<file path="src/rtl/multi_cycle_control_pkg.sv">
// Shared state, opcode and control-field encodings for the multi-cycle controller.
// Optional JUMP support is selected with MULTICYCLE_JUMP_EN.
package multi_cycle_control_pkg;

  typedef enum logic [3:0] {
    ST_FETCH  = 4'd0,
    ST_DECODE = 4'd1,
    ST_MEMADR = 4'd2,
    ST_MEMRD  = 4'd3,
    ST_MEMWB  = 4'd4,
    ST_MEMWR  = 4'd5,
    ST_EXEC   = 4'd6,
    ST_RWB    = 4'd7,
    ST_BRANCH = 4'd8,
    ST_JUMP   = 4'd9
  } state_e;

  localparam logic [5:0] OP_RTYPE = 6'b000000;
  localparam logic [5:0] OP_LW    = 6'b100011;
  localparam logic [5:0] OP_SW    = 6'b101011;
  localparam logic [5:0] OP_BEQ   = 6'b000100;
  localparam logic [5:0] OP_J     = 6'b000010;

  localparam logic [1:0] ALUOP_ADD   = 2'b00;
  localparam logic [1:0] ALUOP_SUB   = 2'b01;
  localparam logic [1:0] ALUOP_FUNCT = 2'b10;

  localparam logic [1:0] SRCB_REG      = 2'b00;
  localparam logic [1:0] SRCB_FOUR     = 2'b01;
  localparam logic [1:0] SRCB_IMM      = 2'b10;
  localparam logic [1:0] SRCB_IMMSHIFT = 2'b11;

  localparam logic [1:0] PCSRC_ALU    = 2'b00;
  localparam logic [1:0] PCSRC_ALUOUT = 2'b01;
  localparam logic [1:0] PCSRC_JUMP   = 2'b10;

  typedef struct packed {
    logic       pcWrite;
    logic       pcWriteCond;
    logic       iorD;
    logic       memRead;
    logic       memWrite;
    logic       irWrite;
    logic       memtoReg;
    logic       regWrite;
    logic       regDst;
    logic       aluSrcA;
    logic [1:0] aluSrcB;
    logic [1:0] aluOp;
    logic [1:0] pcSource;
  } ctrl_t;

  function automatic logic isSupported(input logic [5:0] op);
    case (op)
      OP_RTYPE, OP_LW, OP_SW, OP_BEQ: return 1'b1;
`ifdef MULTICYCLE_JUMP_EN
      OP_J: return 1'b1;
`endif
      default: return 1'b0;
    endcase
  endfunction

endpackage

</file>
<file path="src/rtl/mcc_state_decode.sv">
// Purely combinational State -> datapath control decode.
// JUMP controls exist only when MULTICYCLE_JUMP_EN is defined.
module mcc_state_decode
  import multi_cycle_control_pkg::*;
(
  input  state_e state_i,
  input  logic   memReady_i,
  output ctrl_t  ctrl_o
);

  always_comb begin
    ctrl_o = '0;
    case (state_i)
      ST_FETCH: begin
        ctrl_o.memRead  = 1'b1;
        ctrl_o.aluSrcB  = SRCB_FOUR;
        ctrl_o.aluOp    = ALUOP_ADD;
        ctrl_o.pcSource = PCSRC_ALU;
        ctrl_o.irWrite  = memReady_i;
        ctrl_o.pcWrite  = memReady_i;
      end
      ST_DECODE: begin
        ctrl_o.aluSrcB = SRCB_IMMSHIFT;
        ctrl_o.aluOp   = ALUOP_ADD;
      end
      ST_MEMADR: begin
        ctrl_o.aluSrcA = 1'b1;
        ctrl_o.aluSrcB = SRCB_IMM;
        ctrl_o.aluOp   = ALUOP_ADD;
      end
      ST_MEMRD: begin
        ctrl_o.memRead = 1'b1;
        ctrl_o.iorD    = 1'b1;
      end
      ST_MEMWB: begin
        ctrl_o.regWrite = 1'b1;
        ctrl_o.memtoReg = 1'b1;
      end
      ST_MEMWR: begin
        ctrl_o.memWrite = 1'b1;
        ctrl_o.iorD     = 1'b1;
      end
      ST_EXEC: begin
        ctrl_o.aluSrcA = 1'b1;
        ctrl_o.aluSrcB = SRCB_REG;
        ctrl_o.aluOp   = ALUOP_FUNCT;
      end
      ST_RWB: begin
        ctrl_o.regWrite = 1'b1;
        ctrl_o.regDst   = 1'b1;
      end
      ST_BRANCH: begin
        ctrl_o.aluSrcA     = 1'b1;
        ctrl_o.aluSrcB     = SRCB_REG;
        ctrl_o.aluOp       = ALUOP_SUB;
        ctrl_o.pcWriteCond = 1'b1;
        ctrl_o.pcSource    = PCSRC_ALUOUT;
      end
`ifdef MULTICYCLE_JUMP_EN
      ST_JUMP: begin
        ctrl_o.pcWrite  = 1'b1;
        ctrl_o.pcSource = PCSRC_JUMP;
      end
`endif
      default: ctrl_o = '0;
    endcase
  end

endmodule

</file>
<file path="src/rtl/multi_cycle_control.sv">
// Multi-cycle MIPS-style control FSM with retired-instruction counter.
// Define MULTICYCLE_JUMP_EN to support the j instruction (otherwise it is illegal).
module multi_cycle_control
  import multi_cycle_control_pkg::*;
(
  input  logic        clock,
  input  logic        reset,
  input  logic [5:0]  Opcode,
  input  logic        MemReady,
  output logic        PCWrite,
  output logic        PCWriteCond,
  output logic        IorD,
  output logic        MemRead,
  output logic        MemWrite,
  output logic        IRWrite,
  output logic        MemtoReg,
  output logic        RegWrite,
  output logic        RegDst,
  output logic        ALUSrcA,
  output logic [1:0]  ALUSrcB,
  output logic [1:0]  ALUOp,
  output logic [1:0]  PCSource,
  output logic [3:0]  State,
  output logic        Illegal,
  output logic [31:0] InstCount
);

  state_e      state_q, state_d;
  logic [31:0] instCount_q, instCount_d;
  logic        retire;
  ctrl_t       decoded, ctrl;
  logic        illegal;

  always_ff @(posedge clock or posedge reset) begin
    if (reset) state_q <= ST_FETCH;
    else       state_q <= state_d;
  end

  always_comb begin
    state_d = ST_FETCH;
    case (state_q)
      ST_FETCH:  state_d = MemReady ? ST_DECODE : ST_FETCH;
      ST_DECODE: begin
        case (Opcode)
          OP_LW, OP_SW: state_d = ST_MEMADR;
          OP_RTYPE:     state_d = ST_EXEC;
          OP_BEQ:       state_d = ST_BRANCH;
`ifdef MULTICYCLE_JUMP_EN
          OP_J:         state_d = ST_JUMP;
`endif
          default:      state_d = ST_FETCH;
        endcase
      end
      ST_MEMADR: state_d = (Opcode == OP_SW) ? ST_MEMWR : ST_MEMRD;
      ST_MEMRD:  state_d = MemReady ? ST_MEMWB : ST_MEMRD;
      ST_MEMWR:  state_d = MemReady ? ST_FETCH : ST_MEMWR;
      ST_EXEC:   state_d = ST_RWB;
      default:   state_d = ST_FETCH;
    endcase
  end

  // An instruction retires on the edge that leaves its final state.
  always_comb begin
    retire = 1'b0;
    case (state_q)
      ST_MEMWB, ST_RWB, ST_BRANCH: retire = 1'b1;
`ifdef MULTICYCLE_JUMP_EN
      ST_JUMP:                     retire = 1'b1;
`endif
      ST_MEMWR:                    retire = MemReady;
      default:                     retire = 1'b0;
    endcase
    instCount_d = retire ? instCount_q + 32'd1 : instCount_q;
  end

  always_ff @(posedge clock or posedge reset) begin
    if (reset) instCount_q <= '0;
    else       instCount_q <= instCount_d;
  end

  mcc_state_decode uDecode (
    .state_i    (state_q),
    .memReady_i (MemReady),
    .ctrl_o     (decoded)
  );

  // Reset gates every strobe combinationally so an aborted access cannot leak.
  always_comb begin
    ctrl    = decoded;
    illegal = (state_q == ST_DECODE) && !isSupported(Opcode);
    if (reset) begin
      ctrl    = '0;
      illegal = 1'b0;
    end
  end

  assign PCWrite     = ctrl.pcWrite;
  assign PCWriteCond = ctrl.pcWriteCond;
  assign IorD        = ctrl.iorD;
  assign MemRead     = ctrl.memRead;
  assign MemWrite    = ctrl.memWrite;
  assign IRWrite     = ctrl.irWrite;
  assign MemtoReg    = ctrl.memtoReg;
  assign RegWrite    = ctrl.regWrite;
  assign RegDst      = ctrl.regDst;
  assign ALUSrcA     = ctrl.aluSrcA;
  assign ALUSrcB     = ctrl.aluSrcB;
  assign ALUOp       = ctrl.aluOp;
  assign PCSource    = ctrl.pcSource;
  assign Illegal     = illegal;
  assign State       = state_q;
  assign InstCount   = instCount_q;

endmodule

</file>
<file path="config.mk">
export PLATFORM = ihp-sg13g2
export DESIGN_NAME = multi_cycle_control
export DESIGN_NICKNAME = d
export VERILOG_FILES = /design/src/rtl/multi_cycle_control_pkg.sv /design/src/rtl/mcc_state_decode.sv /design/src/rtl/multi_cycle_control.sv
export SDC_FILE = /design/constraint.sdc
export NUM_CORES = 1
export LEC_CHECK = 0
export BUFFER_PORTS_ARGS = -buffer_cell sg13g2_buf_4
export CAP_MARGIN = 20
export CORE_MARGIN = 20
export CORE_UTILIZATION = 40
export CTS_CLUSTER_SIZE = 7
export DETAILED_ROUTE_END_ITERATION = 7
export SYNTH_ARGS = -nofsm -noshare
export SYNTH_HDL_FRONTEND = slang
export SYNTH_SLANG_ARGS = --single-unit
</file>
<file path="constraint.sdc">
create_clock -name clock -period 2.4 [get_ports clock]
set_input_delay 0.48 -clock clock [delete_from_list [all_inputs] [get_ports clock]]
set_output_delay 0.48 -clock clock [all_outputs]
set_load 0.01 [all_outputs]
</file>
==> results of run 1 <==
==> metrics by stage <==
step           instance area, sq um  hold WS [ns]  power (uW)
6_report                       4520         0.286        1260
5_1_grt                        4520         0.308        1310
4_1_cts                        4520         0.291        1270
3_5_place_dp                   4370         0.280        1000
3_3_place_gp                   4370         0.276         999
2_1_floorplan                  3490         0.286         922
==> per-layer routing <==
layer,GRT usage,vias up
Metal3,0.0765,18
Metal5,0,-
Metal1,-,864
Metal2,0.139,686
Metal4,0,0
==> power breakdown <==
part           switching [uW]  internal (uW)
clock                     131            142
sequential               21.0            827
combinational            65.9           74.6
==> synthesized netlist by cell type (all sizes together) <==
cell type	count	area [sq um]
dfrbpq	36	1760
xnor2	22	319
nor2	16	116
inv	13	70.8
nand3	11	99.8
nor3	11	99.8
xor2	11	160
buf	9	67.1
nand4	8	87.1
nor4	8	109
and4	7	102
nand2	7	50.8
o21ai	6	54.4
and2	5	45.4
nand2b	5	45.4
nor2b	4	36.3
a21o	3	38.1
a21oi	3	27.2
and3	3	38.1
or2	3	27.2
a221oi	2	29.0
mux2	2	36.3
nand3b	2	25.4
or4	2	30.8
tielo	1	7.26
==> cell usage in the layout, fill, tap and decap left out, drive strengths merged <==
master  instances
nand2b          5
mux2            2
xor2           11
nor2           16
nand2           7
a21o            3
and2            5
xnor2          22
nand3b          2
a21oi           3
o21ai           6
nor4            8
buf            80
nand3          11
a221oi          2
or4             2
nor2b           4
dfrbpq         36
or2             3
and4            7
inv            17
tielo           1
nor3           11
and3            3
nand4           8
==> area by class of cell <==
class / instances / share of cell area
clock inverters: 4 / 0.00482
multi-input cells: 141 / 0.349
inverters: 13 / 0.0157
clock buffers: 9 / 0.0289
repair buffers: 71 / 0.210
tie cells: 1 / 0.00161
flip-flops and latches: 36 / 0.390
==> state kept, by name (all words and copies together), names as in the netlist <==
name / cells
InstCount: 32
State: 4
==> worst max path at each step <==
| stage | startpoint | endpoint | slack (ns) | cells after the start |
|---|---|---|---|---|
| 6_report | State[1] | ALUSrcA | 0.79 | 5 |
| 5_1_grt | State[1] | ALUSrcA | 0.70 | 5 |
| 4_1_cts | State[1] | ALUSrcA | 0.78 | 5 |
| 3_5_place_dp | reset | ALUOp[1] | 0.80 | 5 |
| 3_3_place_gp | MemReady | InstCount[26] | 0.82 | 7 |
| 2_1_floorplan | reset | ALUOp[1] | 0.47 | 3 |
==> worst max-delay path: stages, from the launching register on <==
cell and delay (ns):
dfrbpq_1 0.17, buf_1 0.14, inv_1 0.15, mux2_1 0.19
nor3_1 0.12, buf_4 0.13
==> logic make-up after synthesis <==
logic type / after synthesis
flops: 36
compound gates: 14
other cells: 1
xor+xnor: 33
simple gates: 92
mux: 2
buf+inv: 22
==> flow_metrics.env, run 1 <==
export IMPL_post_route_util=0.558
export IMPL_first_pass_iters=4
export IMPL_cts_setup_buffers=0
export IMPL_ys_warn_count=1
export IMPL_wl_per_cell_um=23.8
export IMPL_grt_pass1_vias=1583
export IMPL_critPathCaptureType="output port"
export IMPL_start_kind="flop"
export IMPL_synth_comb_area_leader="simple AND/OR/NAND/NOR gates"
export IMPL_skew_ns=0.00390
export IMPL_antenna_found_initial=0
export IMPL_cts_tree="built"
export IMPL_crit_reg2reg_launch="InstCount[1]"
export IMPL_relSlewSlack=0.850
export IMPL_powerDensity_mw_per_mm2=279
export IMPL_period_share=0.673
export IMPL_grt_total_usage=0.0518
export IMPL_worstHoldPathType="flop to flop"
export IMPL_grt_pass1_wl_mm=10.2
export IMPL_drv_fanout=0
export IMPL_synth_seq_cells=36
export IMPL_wl_mm=6.55
export IMPL_critPathKind="flop to output port"
export IMPL_start_util=0.431
export IMPL_cts_buffer_depth=2
export IMPL_worstHoldStart="InstCount[31]"
export IMPL_grt_setup_unrepaired="no"
export IMPL_n_fill_cell=440
export IMPL_yosysSeqAreaShare=0.506
export IMPL_path_max_fanout=8
export IMPL_synth_xor_area_frac=0.137
export IMPL_syn_cell_area_sq_mm=0.00349
export IMPL_grt_max_degree=9
export IMPL_cp_arrival_ns=1.13
export IMPL_vias_per_cell=5.70
export IMPL_routed_top_layer="Metal4"
export IMPL_finalHoldViolCount=0
export IMPL_synthSimpleGateAreaFrac=0.262
export IMPL_dpl_cell_count=262
export IMPL_synthToLayoutAreaGrowth_pct=29.7
export IMPL_wl_metal3_mm=2.73
export IMPL_dieArea_sq_mm=0.0178
export IMPL_pin_count=62
export IMPL_drive_gt1_frac=0.262
export IMPL_dp_worst_setup_slack_ns=0.801
export IMPL_r2r_setup_slack_ns=0.97
export IMPL_synthMuxAreaShare=0.0104
export IMPL_leakagePower_uw=0.253
export IMPL_die_x_um=133
export IMPL_row_count=23
export IMPL_worst_ep_required_time_ns=1.92
export IMPL_port_buffers=60
export IMPL_finalCriticalPeriod_ns=1.61
export IMPL_syn_inst=200
export IMPL_synth_compound_area_frac=0.0427
export IMPL_drt_iter0_markers=52
export IMPL_cts_root_buf="buf_4"
export IMPL_rr_worst_depth=6
export IMPL_outcome="complete, no violations"
export IMPL_n_antenna_cell=0
export IMPL_wl_metal2_mm=3.73
export IMPL_slew_violations=0
export IMPL_final_cell_count_no_fill=275
export IMPL_synth_cell_type_count=28
export IMPL_die_y_um=133
export IMPL_fmaxAchievable_mhz=620
export IMPL_worst_slack_ns=0.786
export IMPL_coreArea_sq_mm=0.00810
export IMPL_max_slew_worst_pin_slew_ns=0.376
export IMPL_fin_nets=282
export IMPL_ctsResizeCount=0
export IMPL_ir_drop_v=0.00486
export IMPL_cts_hold_buf=0
export IMPL_gp_congestion=0.514
export IMPL_htree_levels=3
export IMPL_setup_viol=0
export IMPL_multi_input_area_sq_mm=0.00158
export IMPL_antenna_left=0
export IMPL_register_area_sq_mm=0.00176
export IMPL_hold_depth=1
export IMPL_maxCapViolCount=0
export IMPL_clock_latency_ns=0.22
export IMPL_path_clk_slew_ns=0.04
export IMPL_synthesis_nets=209
export IMPL_holdPathEnd="InstCount[31]"
export IMPL_drc=0
export IMPL_cts_buffers=9
export IMPL_dp_hpwl_mm=5.44
export IMPL_nWellTaps=0
export IMPL_syn_avg_cell_area_sq_um=17.4
export IMPL_rr_endpoint="InstCount[24]"
export IMPL_metal4_length_um=85
export IMPL_via_count=1568
export IMPL_fin_tns_setup_ns=0
export IMPL_grt_ovfl_total=0
export IMPL_cts_sinks=36
No activity file was read; power rests on OpenSTA's default activity.
==> inputs of run 2 (changes only) <==
Clock period 2.4 ns to 1.69 ns, I/O delays scaled along.
==> flow_metrics.env, run 2 (synthesized netlist as in run 1, its figures left out) <==
export IMPL_clock_latency_ns=0.22
export IMPL_path_max_fanout=7
export IMPL_largest_reg_flops=32
export IMPL_fin_nets=283
export IMPL_start_kind="flop"
export IMPL_critPathKind="flop to output port"
export IMPL_cts_sinks=36
export IMPL_htree_levels=3
export IMPL_path_clk_slew_ns=0.04
export IMPL_grt_total_usage=0.0526
export IMPL_grt_pass1_wl_mm=10.3
export IMPL_die_x_um=133
export IMPL_cpPeakStageDelay_ns=0.19
export IMPL_drt_iter0_markers=65
export IMPL_relSlewSlack=0.861
export IMPL_drc=0
export IMPL_drv_fanout=0
export IMPL_grt_max_degree=9
export IMPL_wl_mm=6.58
export IMPL_finalCriticalPeriod_ns=1.45
export IMPL_dp_worst_setup_slack_ns=0.236
export IMPL_nWellTaps=0
export IMPL_ctsResizeCount=0
export IMPL_row_count=23
export IMPL_port_buffers=60
export IMPL_drive_gt1_frac=0.261
export IMPL_layout_commonest_cell="buf_4"
export IMPL_maxCapViolCount=0
export IMPL_grt_pass1_vias=1591
export IMPL_cts_setup_buffers=0
export IMPL_leakagePower_uw=0.251
export IMPL_period_share=0.856
export IMPL_pin_count=62
export IMPL_max_slew_worst_pin_slew_ns=0.348
export IMPL_cts_hold_buf=0
export IMPL_crit_chain="buf_1, inv_1, mux2_1, nor3_1, buf_4"
export IMPL_die_y_um=133
export IMPL_fmaxAchievable_mhz=691
export IMPL_antenna_found_initial=0
export IMPL_skew_ns=0.00446
export IMPL_grt_ovfl_total=0
export IMPL_first_pass_iters=4
export IMPL_cts_buffers=9
export IMPL_layout_common_cells="69 x buf_4, 36 x dfrbpq_1, 22 x xnor2_1"
export IMPL_n_fill_cell=452
export IMPL_cts_buffer_depth=2
export IMPL_fin_tns_setup_ns=0
export IMPL_worst_ep_required_time_ns=1.35
export IMPL_ir_drop_v=0.00555
export IMPL_wl_per_cell_um=23.8
export IMPL_final_area_sq_mm=0.00453
export IMPL_critPathCaptureType="output port"
export IMPL_placed_area_sq_mm=0.00438
export IMPL_finalHoldViolCount=0
export IMPL_antenna_left=0
export IMPL_cp_arrival_ns=1.11
export IMPL_via_count=1536
export IMPL_post_route_util=0.559
export IMPL_gp_congestion=0.514
export IMPL_worstHoldPathType="input port to flop"
export IMPL_crit_slowest_cell="dfrbpq_1"
export IMPL_synthToLayoutAreaGrowth_pct=29.9
export IMPL_coreArea_sq_mm=0.00810
export IMPL_vias_per_cell=5.57
export IMPL_setup_viol=0
export IMPL_n_antenna_cell=0
export IMPL_dp_hpwl_mm=5.40
export IMPL_cts_root_buf="buf_4"
export IMPL_powerDensity_mw_per_mm2=397
export IMPL_outcome="complete, no violations"
export IMPL_grt_setup_unrepaired="no"
export IMPL_slew_violations=0
export IMPL_cts_tree="built"
export IMPL_start_util=0.431
export IMPL_dieArea_sq_mm=0.0178
export IMPL_worst_slack_ns=0.243
## run 2: path summary, 6_finish.rpt
path                                from             to  cells past startpoint  slack, ns
max in group asynchronous          reset  InstCount[18]                      5       0.56
setup reg to reg            InstCount[1]  InstCount[26]                      6       0.27
setup / recovery                State[1]        ALUSrcA                      5       0.24
min in group asynchronous          reset   InstCount[1]                      2       0.46
hold / removal                 Opcode[2]       State[3]                      2       0.27
hold reg to reg            InstCount[31]  InstCount[31]                      1       0.28
## run 2: report_power, final
part           internal (uW)  switching, uW
Sequential              1170           30.4
Combinational            106           91.1
Clock                    202            193
Total                   1480            314
## run 2: area by class of cell
type	count	area (sq um)	area share
tie cells	1	7.26	0.00160
repair buffers	72	958	0.212
clock inverters	4	21.8	0.00481
multi-input cells	141	1580	0.348
inverters	13	70.8	0.0156
clock buffers	9	131	0.0288
flip-flops and latches	36	1760	0.389
## run 2: metrics by stage
stage	power (uW)	hold WS, ns	instances
4_1_cts	1820	0.264	276
3_3_place_gp	1420	0.273	263
2_1_floorplan	1310	0.286	200
5_1_grt	1870	0.250	276
6_report	1800	0.271	276
3_5_place_dp	1420	0.277	263
## run 2: routing by layer
layer | part of all wire | global-route usage | wire (um) | vias to the layer above
Metal4 | 0.0020 | 0 | 13 | 0
Metal1 | - | - | - | 864
Metal3 | 0.43 | 0.0793 | 2820 | 4
Metal5 | 0 | 0 | 0 | -
Metal2 | 0.57 | 0.139 | 3750 | 668
## run 2: critical path: cells and delay by family (launching register included)
kind          cells  cell delay, ns
simple gates      1            0.09
buf+inv           3            0.41
mux               1            0.19
flops             1            0.19
==> inputs of run 3 (changes only) <==
Settings changed: CORE_UTILIZATION 40 to 50, PLACE_DENSITY set to 0.78, RECOVER_POWER set to 100.
==> flow_metrics.env, run 3 (synthesized netlist as in run 1, its figures left out) <==
export IMPL_path_clk_slew_ns=0.04
export IMPL_path_max_fanout=7
export IMPL_skew_ns=0.00743
export IMPL_fmaxAchievable_mhz=656
export IMPL_finalCriticalPeriod_ns=1.52
export IMPL_wl_per_cell_um=25.5
export IMPL_ir_drop_v=0.00438
export IMPL_layout_commonest_cell="dfrbpq_1"
export IMPL_r2r_setup_slack_ns=0.22
export IMPL_grt_max_degree=9
export IMPL_finalHoldViolCount=0
export IMPL_critPathCaptureType="output port"
export IMPL_rr_endpoint="InstCount[29]"
export IMPL_worstHoldStart="Opcode[2]"
export IMPL_coreArea_sq_mm=0.00659
export IMPL_worst_hold_slack_ns=0.269
export IMPL_holdPathEnd="State[3]"
export IMPL_total_power_uw=1780
export IMPL_drive_gt1_frac=0.0616
export IMPL_htree_levels=3
export IMPL_dp_worst_setup_slack_ns=0.272
export IMPL_final_cell_count_no_fill=276
export IMPL_pin_count=62
export IMPL_vias_per_cell=5.76
export IMPL_leakagePower_uw=0.153
export IMPL_period_share=0.902
export IMPL_grt_pass1_vias=1656
export IMPL_metal4_length_um=108
export IMPL_max_slew_worst_pin_slew_ns=0.412
export IMPL_rr_worst_depth=5
export IMPL_antenna_found_initial=0
export IMPL_layout_common_cells="36 x dfrbpq_1, 32 x dlygate4sd2_1, 27 x buf_1"
export IMPL_cts_tree="built"
export IMPL_cts_hold_buf=0
export IMPL_n_fill_cell=348
export IMPL_wl_mm=7.05
export IMPL_largest_reg_flops=32
export IMPL_wl_metal3_mm=3.15
export IMPL_cts_buffer_depth=2
export IMPL_grt_total_usage=0.0661
export IMPL_grt_ovfl_total=0
export IMPL_via_count=1589
export IMPL_grt_setup_unrepaired="no"
export IMPL_cts_sinks=36
export IMPL_slew_violations=0
export IMPL_nWellTaps=0
export IMPL_cts_buffers=9
export IMPL_start_kind="flop"
export IMPL_drt_iter0_markers=94
export IMPL_maxCapViolCount=0
export IMPL_antenna_left=0
export IMPL_hold_depth=2
export IMPL_fin_tns_setup_ns=0
export IMPL_clock_latency_ns=0.23
export IMPL_critPathKind="flop to output port"
export IMPL_port_buffers=60
export IMPL_die_y_um=123
export IMPL_synthToLayoutAreaGrowth_pct=26.2
export IMPL_setup_viol=0
export IMPL_crit_reg2reg_launch="InstCount[17]"
export IMPL_cts_setup_buffers=0
export IMPL_start_util=0.529
export IMPL_cts_root_buf="buf_4"
export IMPL_relSlewSlack=0.836
export IMPL_gp_congestion=0.588
export IMPL_n_antenna_cell=0
export IMPL_worst_ep_required_time_ns=1.35
export IMPL_ctsResizeCount=0
export IMPL_wl_metal2_mm=3.78
export IMPL_first_pass_iters=4
export IMPL_dpl_cell_count=263
export IMPL_drv_fanout=0
export IMPL_dp_hpwl_mm=5.58
export IMPL_worstHoldPathType="input port to flop"
export IMPL_die_x_um=123
export IMPL_fin_nets=283
export IMPL_drc=0
export IMPL_grt_pass1_wl_mm=11.0
export IMPL_cp_arrival_ns=1.19
export IMPL_worst_slack_ns=0.165
export IMPL_outcome="complete, no violations"
export IMPL_powerDensity_mw_per_mm2=406
export IMPL_row_count=21
export IMPL_dieArea_sq_mm=0.0152
[run 3: cell types whose count changed in the layout (fill, tap and decap cells not counted)]
cell | before | now
dlygate4sd2_1 | 0 | 32
dlygate4sd1_1 | 0 | 6
buf_1 | 12 | 27
nor4_1 | 6 | 8
buf_4 | 69 | 16
nor4_2 | 2 | 0
[run 3: worst max path at each step]
stage | slack [ns] | startpoint | cells after the start | endpoint
after floorplan | 0.04 | reset | 3 | ALUOp[1]
after CTS | 0.22 | State[0] | 5 | RegDst
after detailed placement | 0.27 | MemReady | 7 | InstCount[18]
final | 0.17 | State[0] | 4 | MemRead
after global placement | 0.30 | MemReady | 7 | InstCount[18]
after global routing | 0.06 | State[0] | 5 | RegDst
[run 3: area by class of cell]
| cell class | count | area, sq um | area share |
|---|---|---|---|
| Multi-Input combinational cell | 141 | 1550 | 0.354 |
| Timing Repair Buffer | 72 | 849 | 0.193 |
| Inverter | 13 | 70.8 | 0.0161 |
| Tie cell | 1 | 7.26 | 0.00165 |
| Clock inverter | 4 | 21.8 | 0.00495 |
| Clock buffer | 9 | 131 | 0.0297 |
| Sequential cell | 36 | 1760 | 0.401 |
[run 3: power by group]
group          switching [uW]  internal, uW
logic                    93.9          88.6
registers                26.8          1170
clock network             199           202
total                     320          1460
[run 3: metrics by stage]
stage          instance area (sq um)  utilization
2_1_floorplan                   3490            -
3_3_place_gp                    4380        0.664
3_5_place_dp                    4380        0.664
4_1_cts                         4530        0.687
5_1_grt                         4400        0.667
6_report                        4400        0.667
[run 3: layer usage]
metal	part of all wire	track usage	up-vias
Metal1	-	-	868
Metal2	0.54	0.166	699
Metal3	0.45	0.106	22
Metal4	0.015	0	0
Metal5	0	0	-
[run 3: worst max-delay path, stage by stage, from the launching register on]
cell and delay, ns:
dfrbpq_1 0.23, buf_1 0.18, xor2_1 0.17, nor4_1 0.13
dlygate4sd2_1 0.26
